## src/rtl/servo_ramp_ctrl_if.sv

```systemverilog
`default_nettype none
// ============================================================================
//  Module      : servo_ramp_ctrl_if
//  Description : Position-command handshake bundle for servo_ramp_ctrl.
//                cmd_valid/cmd_pos are driven by the requester, cmd_ready by
//                the controller. A transfer happens on a clock edge where
//                cmd_valid && cmd_ready.
//  Signals     : cmd_valid (1)  command present
//                cmd_ready (1)  controller can accept a command
//                cmd_pos   (8)  target position 0..255
//  Revision    : 1.0  initial release
// ============================================================================
interface servo_ramp_ctrl_if;
    logic       cmd_valid;
    logic       cmd_ready;
    logic [7:0] cmd_pos;

    modport master (
        output cmd_valid,
        output cmd_pos,
        input  cmd_ready
    );

    modport slave (
        input  cmd_valid,
        input  cmd_pos,
        output cmd_ready
    );
endinterface
`default_nettype wire

```

## src/rtl/servo_ramp_ctrl.sv

```systemverilog
`default_nettype none
// ============================================================================
//  Module      : servo_ramp_ctrl
//  Description : Rate-limited servo position controller. Maps 8-bit position
//                commands to pulse widths, slews the active pulse width toward
//                the target once per frame and generates the fixed-period PWM.
//                All pulse-width changes take effect on frame boundaries only.
//  Ports       : clock_clk  in   1  sole clock, rising edge
//                reset      in   1  synchronous active-high reset
//                enable     in   1  PWM request, sampled at frame boundary
//                cmd        slave   command handshake (valid/ready/pos)
//                pwm_out    out  1  registered servo PWM
//                busy       out  1  ramp in progress or command pending
//                cur_pw     out 32  pulse width currently generated (cycles)
//                frame_tick out  1  high on the last cycle of each frame
//  Config      : SERVO_RAMP_EN defined   -> step-limited slewing (STEP/frame)
//                SERVO_RAMP_EN undefined -> target applied in a single frame
//  Revision    : 1.0  initial release
// ============================================================================
module servo_ramp_ctrl #(
    parameter int unsigned PERIOD_CYC = 1000000,
    parameter int unsigned MIN_PW     = 50000,
    parameter int unsigned MAX_PW     = 100000,
    parameter int unsigned PW_PER_LSB = 196,
    parameter int unsigned STEP       = 500
) (
    input  wire logic         clock_clk,
    input  wire logic         reset,
    input  wire logic         enable,
    servo_ramp_ctrl_if.slave  cmd,
    output logic              pwm_out,
    output logic              busy,
    output logic [31:0]       cur_pw,
    output logic              frame_tick
);

`ifdef SERVO_RAMP_EN
    localparam bit          c_RAMP_ON   = 1'b1;
`else
    localparam bit          c_RAMP_ON   = 1'b0;
`endif

    // Without ramping the step limit is effectively infinite, so the same
    // stepping datapath lands on the target in one frame.
    localparam logic [31:0] c_STEP_LIM   = c_RAMP_ON ? 32'(STEP) : 32'hFFFF_FFFF;
    localparam logic [31:0] c_LAST_CNT   = 32'(PERIOD_CYC - 1);
    localparam logic [31:0] c_CENTER_RAW = 32'(MIN_PW + 128 * PW_PER_LSB);
    localparam logic [31:0] c_CENTER     = (c_CENTER_RAW > 32'(MAX_PW)) ? 32'(MAX_PW)
                                                                        : c_CENTER_RAW;

    typedef enum logic [1:0] {
        S_IDLE = 2'd0,
        S_HOLD = 2'd1,
        S_RAMP = 2'd2
    } state_t;

    state_t      r_state;
    logic [31:0] r_cnt;
    logic [31:0] r_cur_pw;
    logic [31:0] r_target;
    logic [31:0] r_pend_tgt;
    logic        r_pend_valid;
    logic        r_pwm;

    logic        w_boundary;
    logic        w_xfer;
    logic [31:0] w_map_raw;
    logic [31:0] w_map;
    logic [31:0] w_next_tgt;
    logic [31:0] w_next_cur;

    assign w_boundary = (r_cnt == c_LAST_CNT);
    assign w_xfer     = cmd.cmd_valid && !r_pend_valid;

    assign w_map_raw  = 32'(MIN_PW) + ({24'd0, cmd.cmd_pos} * 32'(PW_PER_LSB));
    assign w_map      = (w_map_raw > 32'(MAX_PW)) ? 32'(MAX_PW) : w_map_raw;

    // A pending command becomes the target on the same boundary that the
    // step is taken, so the step already heads toward the new target.
    assign w_next_tgt = r_pend_valid ? r_pend_tgt : r_target;

    // Distances are compared before adding/subtracting so no sum can wrap.
    always_comb begin
        w_next_cur = r_cur_pw;
        if (r_cur_pw < w_next_tgt) begin
            w_next_cur = ((w_next_tgt - r_cur_pw) > c_STEP_LIM) ? (r_cur_pw + c_STEP_LIM)
                                                                : w_next_tgt;
        end else if (r_cur_pw > w_next_tgt) begin
            w_next_cur = ((r_cur_pw - w_next_tgt) > c_STEP_LIM) ? (r_cur_pw - c_STEP_LIM)
                                                                : w_next_tgt;
        end
    end

    always_ff @(posedge clock_clk) begin
        if (reset) begin
            r_cnt        <= 32'd0;
            r_pwm        <= 1'b0;
            r_state      <= S_IDLE;
            r_cur_pw     <= c_CENTER;
            r_target     <= c_CENTER;
            r_pend_tgt   <= c_CENTER;
            r_pend_valid <= 1'b0;
        end else begin
            r_cnt <= w_boundary ? 32'd0 : (r_cnt + 32'd1);
            r_pwm <= (r_state != S_IDLE) && (r_cnt < r_cur_pw);

            // Accept and consume are mutually exclusive: accepting needs the
            // slot empty, consuming needs it full.
            if (w_xfer) begin
                r_pend_valid <= 1'b1;
                r_pend_tgt   <= w_map;
            end

            if (w_boundary) begin
                if (r_pend_valid) begin
                    r_pend_valid <= 1'b0;
                end
                r_target <= w_next_tgt;
                r_cur_pw <= w_next_cur;
                if (!enable) begin
                    r_state <= S_IDLE;
                end else if (w_next_cur == w_next_tgt) begin
                    r_state <= S_HOLD;
                end else begin
                    r_state <= S_RAMP;
                end
            end
        end
    end

    assign cmd.cmd_ready = !r_pend_valid;
    assign pwm_out       = r_pwm;
    assign cur_pw        = r_cur_pw;
    assign frame_tick    = w_boundary;

`ifdef SERVO_RAMP_EN
    assign busy = r_pend_valid || (r_cur_pw != r_target);
`else
    assign busy = r_pend_valid;
`endif

endmodule
`default_nettype wire

```

## src/flat_wrapper.sv

```systemverilog
// flat-port wrapper written by rule: the top's interface ports become plain ports
module servo_ramp_ctrl_flat 
#(
    parameter int unsigned PERIOD_CYC = 1000000,
    parameter int unsigned MIN_PW     = 50000,
    parameter int unsigned MAX_PW     = 100000,
    parameter int unsigned PW_PER_LSB = 196,
    parameter int unsigned STEP       = 500
)
  (clock_clk, reset, enable, pwm_out, busy, cur_pw, frame_tick, cmd_cmd_valid, cmd_cmd_pos, cmd_cmd_ready);
  servo_ramp_ctrl_if cmd_i ();
  input  wire logic clock_clk;
  input  wire logic reset;
  input  wire logic enable;
  output logic pwm_out;
  output logic busy;
  output logic [31:0] cur_pw;
  output logic frame_tick;
  input wire logic [$bits(cmd_i.cmd_valid)-1:0] cmd_cmd_valid;
  input wire logic [$bits(cmd_i.cmd_pos)-1:0] cmd_cmd_pos;
  output wire logic [$bits(cmd_i.cmd_ready)-1:0] cmd_cmd_ready;
  assign cmd_i.cmd_valid = cmd_cmd_valid;
  assign cmd_i.cmd_pos = cmd_cmd_pos;
  assign cmd_cmd_ready = cmd_i.cmd_ready;
  servo_ramp_ctrl #(.PERIOD_CYC(PERIOD_CYC), .MIN_PW(MIN_PW), .MAX_PW(MAX_PW), .PW_PER_LSB(PW_PER_LSB), .STEP(STEP)) u_core (.clock_clk(clock_clk), .reset(reset), .enable(enable), .cmd(cmd_i), .pwm_out(pwm_out), .busy(busy), .cur_pw(cur_pw), .frame_tick(frame_tick));
endmodule
```

## config.mk

```make
export PLATFORM = asap7
export DESIGN_NAME = servo_ramp_ctrl_flat
export DESIGN_NICKNAME = d
export VERILOG_FILES = /design/src/rtl/servo_ramp_ctrl_if.sv /design/src/rtl/servo_ramp_ctrl.sv /design/src/flat_wrapper.sv
export SDC_FILE = /design/constraint.sdc
export NUM_CORES = 1
export LEC_CHECK = 0
export ABC_AREA = 1
export BUFFER_PORTS_ARGS = -buffer_cell BUFx2_ASAP7_75t_R
export CORE_MARGIN = 0.5
export CORE_UTILIZATION = 60
export CORNER = BC
export DETAILED_ROUTE_END_ITERATION = 10
export GPL_TIMING_DRIVEN = 1
export HOLD_SLACK_MARGIN = 15.0
export PLACE_DENSITY_LB_ADDON = 0.25
export SKIP_CTS_REPAIR_TIMING = 1
export SLEW_MARGIN = 20
export SYNTH_ARGS = -nofsm -noshare
export SYNTH_HDL_FRONTEND = slang
export SYNTH_SLANG_ARGS = --single-unit
```

## constraint.sdc

```tcl
# times in ps, capacitances in fF
create_clock -name clock_clk -period 410 [get_ports clock_clk]
set_input_delay 102.5 -clock clock_clk [delete_from_list [all_inputs] [get_ports clock_clk]]
set_output_delay 102.5 -clock clock_clk [all_outputs]
set_load 10 [all_outputs]
```

==> metrics.md, run 1 <==
| Metric | Value |
|---|---|
| Hold endpoint | `u_core.cur_pw[11]$_SDFFE_PP0P_` |
| Drt total wl | `1276 um` |
| Detailed-route via count | `5209` |
| Hold depth | `1` |
| HPWL after DPL | `1022 um` |
| Ant. Diodes | `0` |
| CTS clk-pin slew, worst paths | `19 ps` |
| Worst-Skew Late Latency | `around 50 ps` |
| Initial DRC Count | `between 90 and 100` |
| Max Cap Violations | `0` |
| I/O pin cnt | `48` |
| Layout Area Growth over Synthesis | `8.332%` |
| # DRC | `0` |
| Die W | `12.29 um` |
| CP startpoint kind | `primary input` |
| Core Box Area | `124.3 um2` |
| RSZ-0062 raised after global routing | `false` |
| Reg-to-reg startpoint | `u_core.r_cnt[0]$_SDFF_PP0_` |
| Sequential-to-total area share from yosys stat | `31.27%` |
| Reg2reg path depth | `11` |
| WP data required | `447 ps` |
| GRT Util Overall | `11.09%` |
| Die Footprint | `151.0 um2` |
| Number of CTS-inserted buffers | `9` |
| Worst Path Arrival | `397 ps` |
| Final Cell Area | `82.84 um2` |
| Pleak | `about 54 nW` |
| CTS tree | `done` |
| # H-tree levels | `3` |
| Cell Area, Synth | `76.47 um2` |
| Final setup fails | `0` |
| Total grt overflow | `0` |
| GP Congestion | `between 0.5 and 0.6` |
| Nets | `between 600 and 700` |
| Buffers on Ports | `47` |
| Starting Density | `61.50%` |
| WS Path Type | `primary input to register` |
| Area post-placement | `80.69 um2` |
| Largest net degree at the start of global routing | `29` |
| Num rows | `41` |
| Crit path from | `cmd_cmd_pos[2]` |
| Fill cells | `670` |
| Layout cell share with drive strength beyond 1 | `26.67%` |
| Pre-antenna DRT Iters | `4` |
| ANT nets after route | `0` |
| Worst reg2reg setup slack | `95 ps` |
| CTS root buf | `BUFx4` |
| Final Util | `66.63%` |
| Synthesized instance count | `643` |
| Number of library cell types mapped by synthesis | `42` |
| Final Hold Fails | `0` |
| Syn_area_per_cell | `between 0.1 and 0.15 um2` |
| Worst slew pin tran | `117.0 ps` |
| CP Max Fanout | `10` |
| Overall power | `0.0006930 W` |
| Vias per cell | `6.747` |
| Synth Register Bits | `82` |
| Average routed wire per standard cell | `1.653 um` |
| Period utilisation layout | `87.67%` |
| Maximum vdd drop | `7.629 mV` |
| Final min period | `between 300 and 400 ps` |
| Max-slew violations | `0` |
| Hold Path Class | `register to register` |
| Relative slew slack | `63.42%` |
| Clk buf depth | `2` |
| Multi-input logic area | `44.59 um2` |
| Pwr Density | `8365 nW/um2` |
| Seq. cell area | `23.91 um2` |
| YS warnings | `1` |
| Net Count, Synth | `around 660` |
| Hold Startpoint | `u_core.cur_pw[11]$_SDFFE_PP0P_` |
| Fmax | `2782 MHz` |
| Chip Height | `between 10 and 15 um` |
| Run status | `complete, no violations` |
| Global-route wire length before repair | `2180 um` |
| Reg2reg end | `u_core.cur_pw[5]$_SDFFE_PP0P_` |
| Number of global-route vias before repair | `5020` |
| Clk_skew | `3.702 ps` |
| CP endpoint kind | `register` |
| Clk sink count | `slightly above 80` |
-- critical path: stages --
cell     delay (ps)
BUFx2            28
INVx8            12
OAI21x1          16
INVx2             8
OAI21x1          15
NAND2x2          15
NAND2x1           9
AOI21x1          15
INVx1            12
FAx1             61
NOR2x2           18
NOR2x2           14
NAND2x2          15
NOR3x2           20
XOR2x2           24
AOI21x1           8
-- where the power goes --
part | switching (W) | internal, W
clock | 0.000107 | 0.000129
sequential | 0.00000367 | 0.000309
combinational | 0.0000812 | 0.0000639
-- cell usage in the layout (no fill, tap or decap), drive strengths merged, types with 6 or more instances in the layout --
cell	n
DFFHQN	82
OA21	23
OR4	7
NAND2	59
NAND3	10
AND3	51
OAI21	19
OA211	6
NOR2	50
XNOR2	12
INV	128
AND2	17
AO21	60
XOR2	24
BUF	68
AND4	8
AOI21	37
-- layer usage --
layer  vias to the layer above  global-route usage, %  routed length (um)
M2                        2807                  23.07                 461
M1                        2157                      -                   -
M7                           -                      0                   0
M6                           0                      0                   0
M3                         201                  24.98                 707
M4                          44                  1.917                  67
M5                           0                  3.747                  40
-- worst max-delay path by stage --
stage	end	depth (start not counted)
after floorplan	u_core.r_pend_tgt[14]$_SDFFE_PP0P_	16
after global placement	u_core.r_pend_tgt[14]$_SDFFE_PP0P_	16
after detailed placement	u_core.r_pend_tgt[14]$_SDFFE_PP0P_	16
after CTS	u_core.r_pend_tgt[16]$_SDFFE_PP1P_	17
after global routing	u_core.r_pend_tgt[14]$_SDFFE_PP0P_	14
final	u_core.r_pend_tgt[14]$_SDFFE_PP0P_	16
-- final cells by class --
cell class,count,share of cell area (%)
sequential,82,28.86
clock buffer,14,2.429
timing repair buffer,54,4.875
multi-input combinational,412,53.82
clock inverter,2,0.1760
inverter,126,6.952
tap,82,2.886
-- cells in the mapped netlist, drive strengths merged --
cell type,n,share of area [%]
DFFHQN,82,31
AOI221,1,0.27
NAND3,10,2.3
FA,1,0.27
AOI22,2,0.38
OA22,1,0.19
MAJ,5,0.86
AOI21,37,5.6
OR4,7,0.93
BUF,23,2.9
AND4,8,1.1
NOR3,2,0.76
AO221,2,0.38
OR3,2,0.23
AND2,17,1.9
AND3,51,5.8
AO32,1,0.15
NAND2,59,7.4
XOR2,24,5.1
AND5,5,0.99
XNOR2,12,2.5
OA211,6,0.92
OA21,23,3.1
NOR2,50,6.2
OR5,2,0.31
AO21,60,6.9
AO22,5,0.86
OAI21,19,2.9
INV,126,7.5
-- sequential cells by signal (all words and copies together), names as in the netlist --
register           flops
u_core.r_state         1
u_core.r_cnt          32
u_core.r_target        6
u_core.pwm_out         1
u_core.busy            1
u_core.r_pend_tgt     15
u_core.cur_pw         26
-- metrics by stage --
stage	cells	setup TNS (ps)	hold WS, ps	worst slack [ps]
after CTS	772	0	39.91	50.99
after floorplan	643	0	36.83	25.39
after global routing	772	0	41.93	40.76
after detailed placement	756	-2.220	39.77	-1.494
final	772	0	40.07	50.54
after global placement	756	0	38.87	3.268
-- cell families after synthesis --
family          Yosys count  share of synthesized area, %
compound gates          157                         21.62
fa+ha+maj                 6                         1.125
xor+xnor                 36                         7.607
buf+inv                 149                         10.43
simple gates            213                         27.95
flops                    82                         31.27
Power figures use the tool's default switching activity.
==> inputs of run 2 (changes only) <==
- ABC_AREA: 1 -> 0
- CORE_UTILIZATION: 60 -> 59
==> metrics.md, run 2 <==
| Metric | Value |
|---|---|
| ANT nets after route | `0 (unchanged)` |
| Main synth FF type | `DFFHQNx1` |
| Layout cell share with drive strength beyond 1 | `34.48% (+7.8 points)` |
| Setup_tns | `0 ps (unchanged)` |
| # H-tree levels | `3 (unchanged)` |
| Synth top area share | `33.33% (+2.1 points)` |
| Min Hold Slack | `43.08 ps (+3.000 ps)` |
| Average routed wire per standard cell | `1.766 um (+6.8%)` |
| Cell mode on critical path | `INVx1` |
| Buf/Inv on CP | `4 (unchanged)` |
| Final Hold Fails | `0 (unchanged)` |
| Number of library cell types mapped by synthesis | `40 (-4.8%)` |
| Worst path max stage delay | `57 ps (-4 ps)` |
| Ys async rst share | `0% (unchanged)` |
| Worst-Skew Late Latency | `47 ps (-2 ps)` |
| Post-synthesis compound-gate area fraction | `20.45% (-1.2 points)` |
| Switching Share | `25.79% (-1.8 points)` |
| Initial DRC Count | `96 (+4.3%)` |
| Combinational share of power | `18.3% (-2.6 points)` |
| Num rows | `40 (-2.4%)` |
| Seq. cell area | `23.91 um2 (unchanged)` |
| XOR/XNOR share of the synthesized area | `8.516% (+0.91 points)` |
| Period utilisation layout | `93.46% (+5.8 points)` |
| Simple-gate portion of the synthesized area | `27.17% (-0.78 points)` |
| CP endpoint kind | `primary output` |
| WS Path Type | `register to primary output` |
| Multi-input logic area | `42.31 um2 (-5.1%)` |
| Adder-cell share of the synthesized area | `2.846% (+1.7 points)` |
| CP Max Fanout | `12 (+2)` |
| Slowest-stage cell, CP | `DFFHQNx1` |
| Commonest non-fill, non-tap cells in the layout | `DFFHQNx1 (82), INVx1 (64), AND3x1 (57)` |
| DR WL M4 | `74 um (+10%)` |
| Vias per cell | `7.132 (+5.7%)` |
| Commonest non-fill, non-tap cell in the layout | `DFFHQNx1` |
| Pre-antenna DRT Iters | `4 (unchanged)` |
| CTS tree | `done` |
| Ant. Diodes | `0 (unchanged)` |
| Synthesized instance count | `573 (-11%)` |
| Largest area contributor in the netlist | `DFFHQNx1` |
| Core Box Area | `118.4 um2 (-4.8%)` |
| Fill cells | `643 (-4.0%)` |
| M2 Wirelength | `458 um (-0.65%)` |
| CTS root buf | `BUFx4` |
| Die Footprint | `144.6 um2 (-4.2%)` |
| Syn_area_per_cell | `0.1252 um2 (+5.3%)` |
| Chip Height | `12.03 um (-2.1%)` |
| Starting Density | `60.59% (-0.91 points)` |
| WP data required | `308 ps (-140 ps)` |
| Top cells by area, synth | `DFFHQNx1 (33%), AND3x1 (7.0%), NAND2x1 (6.7%), XNOR2x2 (5.1%), AO21x1 (4.3%)` |
| Run status | `complete, no violations` |
| Internal power | `0.0004921 W (-1.9%)` |
| HPWL after DPL | `929.5 um (-9.1%)` |
| Pleak | `53.39 nW (-1.1%)` |
| Global-route wire length before repair | `2040 um (-6.4%)` |
| Number of global-route vias before repair | `4730 (-5.8%)` |
| DR WL M3 | `662 um (-6.4%)` |
| YS warnings | `1 (unchanged)` |
| Maximum vdd drop | `4.615 mV (-40%)` |
| Drt total wl | `1222 um (-4.2%)` |
| Number of CTS-inserted buffers | `9 (unchanged)` |
| GRT Util Overall | `10.38% (-0.71 points)` |
| Clk_skew | `3.035 ps (-0.6666 ps)` |
| Synth Register Bits | `82 (unchanged)` |
| Nets | `620 (-11%)` |
| # DRC | `0 (unchanged)` |
| RSZ-0062 raised after global routing | `false` |
| Max FFs per register | `32 (unchanged)` |
| GP Congestion | `0.5371 (-1.6%)` |
| Clk sink count | `82 (unchanged)` |
| Sequential-to-total area share from yosys stat | `33.33% (+2.1 points)` |
| Worst slew pin tran | `142.0 ps (+24.92 ps)` |
| Clk buf depth | `2 (unchanged)` |
| Die W | `12.03 um (-2.1%)` |
| Top reg by flops | `u_core.r_cnt` |
| Net Count, Synth | `586 (-11%)` |
| CTS clk-pin slew, worst paths | `19 ps (about the same)` |
| Largest net degree at the start of global routing | `50 (+72%)` |
| Max Cap Violations | `0 (unchanged)` |
| Hold Path Class | `register to register` |
| Largest family of logic cells by synthesized area | `simple AND/OR/NAND/NOR gates` |
| Cell Area, Synth | `71.73 um2 (-6.2%)` |
| Layout Area Growth over Synthesis | `8.739%` |
| Buffers on Ports | `47 (unchanged)` |
| Final min period | `383.2 ps (+23.73 ps)` |
| Max-slew violations | `0 (unchanged)` |
| P_sw | `0.0001711 W (-11%)` |
| Top cell family by delay on the critical path | `simple AND/OR/NAND/NOR gates` |
| Relative slew slack | `55.64% (-7.8 points)` |
| Post-synth top cells | `DFFHQNx1 (82), INVx1 (64), AND3x1 (57)` |
| Fmax | `2610 MHz (-6.2%)` |
| CP startpoint kind | `register` |
| I/O pin cnt | `48 (unchanged)` |
| Pwr Density | `8502 nW/um2 (+1.6%)` |
| Most frequent cell after synthesis | `DFFHQNx1` |
| Worst Path Arrival | `281 ps (-116 ps)` |
| Final setup fails | `0 (unchanged)` |
| Total grt overflow | `0 (unchanged)` |
| Final Util | `65.89% (-0.74 points)` |
| Detailed-route via count | `4935 (-5.3%)` |
| Clock power share | `34.0% (about the same)` |
| Critical path, cell by cell | `OR3x1, INVx1, AND5x1, AND4x1, INVx1, OR2x2, INVx1, BUFx2` |
| Seq pwr share | `47.7% (+2.6 points)` |
## run 2: logic make-up after synthesis
family | Yosys count
DFF | 82
adders and majority gates | 15
AOI/OAI and AO/OA | 124
xor gates and xnor gates | 38
and+or+nand+nor | 213
buffers and inverters | 101
## run 2: metrics by stage
stage,power (W),std cells,cell area [um2],setup WS (ps)
2_1_floorplan,0.0004383,573,71.73,12.07
3_3_place_gp,0.0004478,676,75.92,15.89
3_5_place_dp,0.0004494,676,75.92,11.69
4_1_cts,0.0006651,692,78.00,27.40
5_1_grt,0.0006785,692,78.00,16.95
6_report,0.0006632,692,78.00,26.81
## run 2: routing by layer
layer	GRT usage [%]	vias to the layer above	share of wire (%)
M5	3.087	0	2.1
M3	23.26	198	54
M4	1.768	38	6.1
M1	-	2019	-
M6	0	0	0
M7	0	-	0
M2	21.94	2680	37
## run 2: tightest hold or removal path, delay by kind of cell, from the launching register on
family | cells | cell delay (ps)
flip-flops | 1 | 36
AND/OR/NAND/NOR | 1 | 12
buffers and inverters | 1 | 8
## run 2: layout make-up
| type | instances | share of cell area [%] |
|---|---|---|
| clock inverters | 2 | 0.1869 |
| repair buffers | 60 | 5.850 |
| clock buffers | 14 | 2.486 |
| well taps | 80 | 2.991 |
| flip-flops and latches | 82 | 30.65 |
| inverters | 64 | 3.589 |
| multi-input cells | 390 | 54.24 |
## run 2: path summary, 6_finish.rpt
| kind | from | endpoint | slack (ps) | cells past startpoint |
|---|---|---|---|---|
| worst max-delay path | u_core.r_cnt[17]$_SDFF_PP0_ | frame_tick | 27 | 8 |
| worst min-delay path | u_core.cur_pw[0]$_SDFFE_PP0P_ | u_core.cur_pw[0]$_SDFFE_PP0P_ | 43 | 2 |
| worst max register to register | u_core.r_cnt[1]$_SDFF_PP0_ | u_core.r_cnt[26]$_SDFF_PP0_ | 38 | 9 |
| worst min register to register | u_core.cur_pw[0]$_SDFFE_PP0P_ | u_core.cur_pw[0]$_SDFFE_PP0P_ | 43 | 2 |
## run 2: power groups by stage
stage | clock, W | combinational (W) | sequential (W)
finish | 0.000226 | 0.000121 | 0.000316
global route | 0.000236 | 0.000126 | 0.000317
CTS | 0.000227 | 0.000121 | 0.000317
detailed placement | 0 | 0.000121 | 0.000328
global placement | 0 | 0.000120 | 0.000328
floorplan | 0 | 0.000110 | 0.000328
==> inputs of run 3 (changes only) <==
- BUFFER_PORTS_ARGS: -buffer_cell BUFx2_ASAP7_75t_R -> not set
- CORE_UTILIZATION: 59 -> 63
- DONT_BUFFER_PORTS: not set -> 1
==> metrics.md, run 3 (synthesized netlist as in run 2, its figures left out) <==
| Metric | Value |
|---|---|
| Die W | `11.67 um (-3.0%)` |
| RSZ-0062 raised after global routing | `false` |
| Overall power | `0.0006450 W (-2.7%)` |
| DR WL M4 | `83 um (+12%)` |
| Hold depth | `2 (unchanged)` |
| Clk buf depth | `2 (unchanged)` |
| Ant. Diodes | `0 (unchanged)` |
| CTS clk-pin slew, worst paths | `33 ps (+13 ps)` |
| Pre-antenna DRT Iters | `4 (unchanged)` |
| Clk sink count | `82 (unchanged)` |
| Die Footprint | `136.2 um2 (-5.8%)` |
| Drt total wl | `1192 um (-2.5%)` |
| Relative slew slack | `55.46% (-0.18 points)` |
| Reg2reg end | `u_core.r_cnt[26]$_SDFF_PP0_` |
| Layout cell share with drive strength beyond 1 | `28.01% (-6.5 points)` |
| WS Path Type | `register to register` |
| Crit path from | `u_core.r_cnt[1]$_SDFF_PP0_` |
| GRT Util Overall | `11.22% (+0.84 points)` |
| Final setup fails | `0 (unchanged)` |
| Worst slew pin tran | `142.5 ps (+0.5784 ps)` |
| Final min period | `384.7 ps (+1.535 ps)` |
| CP Max Fanout | `7 (-5)` |
| DR WL M3 | `642 um (-3.0%)` |
| Detailed-route via count | `4680 (-5.2%)` |
| # H-tree levels | `3 (unchanged)` |
| Setup_tns | `0 ps (unchanged)` |
| CTS root buf | `BUFx2` |
| WP data required | `451 ps (+144 ps)` |
| GP Congestion | `0.5245 (-2.3%)` |
| Max FFs per register | `32 (unchanged)` |
| Num rows | `39 (-2.5%)` |
| Worst reg2reg setup slack | `25 ps (-13 ps)` |
| Number of CTS-inserted buffers | `9 (unchanged)` |
| Commonest non-fill, non-tap cell in the layout | `DFFHQNx1` |
| Run status | `complete, no violations` |
| Initial DRC Count | `152 (+58%)` |
| Worst-Skew Late Latency | `49 ps (+2 ps)` |
| CP startpoint kind | `register` |
| HPWL after DPL | `892.7 um (-4.0%)` |
| Placed Cells | `619 (-8.4%)` |
| Layout Area Growth over Synthesis | `3.069%` |
| Clk_skew | `5.085 ps (+2.051 ps)` |
| Period utilisation layout | `93.83% (+0.37 points)` |
| CP endpoint kind | `register` |
| Largest net degree at the start of global routing | `50 (unchanged)` |
| Buffers on Ports | `0 (-100%)` |
| Reg2reg path depth | `9 (unchanged)` |
| # DRC | `0 (unchanged)` |
| Final Util | `66.34% (+0.45 points)` |
| Number of global-route vias before repair | `4481 (-5.3%)` |
| Final Hold Fails | `0 (unchanged)` |
| Core Box Area | `111.5 um2 (-5.9%)` |
| I/O pin cnt | `48 (unchanged)` |
| Pleak | `49.58 nW (-7.1%)` |
| Max Cap Violations | `0 (unchanged)` |
| Average routed wire per standard cell | `1.877 um (+6.3%)` |
| CTS tree | `done` |
| Hold Path Class | `register to register` |
| Commonest non-fill, non-tap cells in the layout | `DFFHQNx1 (82), INVx1 (64), AND3x1 (57)` |
| Total grt overflow | `0 (unchanged)` |
| Vias per cell | `7.370 (+3.3%)` |
| Global-route wire length before repair | `2006 um (-1.7%)` |
| Maximum vdd drop | `5.425 mV (+18%)` |
| Fmax | `2599 MHz (-0.40%)` |
| Reg-to-reg startpoint | `u_core.r_cnt[1]$_SDFF_PP0_` |
| ANT nets after route | `0 (unchanged)` |
| M2 Wirelength | `434 um (-5.2%)` |
| Non-Filler Instances | `635 (-8.2%)` |
| Worst Path Arrival | `426 ps (+145 ps)` |
| Pwr Density | `8723 nW/um2 (+2.6%)` |
| Starting Density | `64.36% (+3.8 points)` |
| CP endpoint | `u_core.r_cnt[26]$_SDFF_PP0_` |
| Top reg by flops | `u_core.r_cnt` |
| Max-slew violations | `0 (unchanged)` |
| Nets | `565 (-8.9%)` |
| Chip Height | `11.67 um (-3.0%)` |
-- run 3: cell types whose count changed in the layout (fill, tap and decap cells not counted) --
cell | previous run | this run
BUFx4f | 3 | 0
BUFx2 | 47 | 9
BUFx12 | 1 | 0
BUFx3 | 13 | 5
BUFx4 | 9 | 0
CKINVDCx5p33 | 0 | 1
INVx5 | 0 | 2
BUFx24 | 1 | 2
-- run 3: worst min path at each step --
stage                     slack, ps                                from                            endpoint
final                            47  u_core.r_pend_tgt[16]$_SDFFE_PP1P_      u_core.cur_pw[16]$_SDFFE_PP1P_
after global routing             43                               reset  u_core.r_pend_tgt[12]$_SDFFE_PP0P_
after CTS                        44                               reset  u_core.r_pend_tgt[12]$_SDFFE_PP0P_
after detailed placement         47  u_core.r_pend_tgt[16]$_SDFFE_PP1P_      u_core.cur_pw[16]$_SDFFE_PP1P_
after global placement           46  u_core.r_pend_tgt[13]$_SDFFE_PP1P_      u_core.cur_pw[13]$_SDFFE_PP1P_
after floorplan                  45   u_core.r_pend_tgt[4]$_SDFFE_PP1P_   u_core.r_pend_tgt[4]$_SDFFE_PP1P_
-- run 3: through the flow --
step / cell area, um2 / setup WS (ps) / hold WS [ps]
final: 73.94 / 25.28 / 46.94
after global placement: 71.73 / 31.43 / 46.07
after floorplan: 71.73 / 12.07 / 44.79
after CTS: 73.94 / 24.50 / 44.44
after detailed placement: 71.73 / 29.29 / 46.65
after global routing: 73.94 / 15.75 / 43.13
-- run 3: metal layers --
metal | share of wire (%) | GRT usage (%)
M2 | 36 | 23.61
M3 | 54 | 24.85
M7 | 0 | 0
M5 | 2.6 | 3.179
M6 | 0 | 0
M4 | 7.0 | 2.456
-- run 3: worst max-delay path: stages (launching register included) --
cell,delay [ps]
DFFHQNx1,54
OR5x1,47
OR5x1,49
OR5x1,46
OR5x1,39
OR4x2,42
OR3x4,37
OR2x2,21
XOR2x2,25
AND2x2,14
-- run 3: final cells by class --
class	instances	area (um2)
timing repair buffer	5	0.4374
inverter	64	2.799
clock inverter	5	0.6707
tap	78	2.274
fill	577	37.51
sequential	82	23.91
multi-input combinational	390	42.31
clock buffer	11	1.531
-- run 3: power breakdown --
part	total [W]	switching (W)	internal, W
clock	0.000220	0.000116	0.000104
sequential	0.000317	0.00000738	0.000309
combinational	0.000108	0.0000499	0.0000577
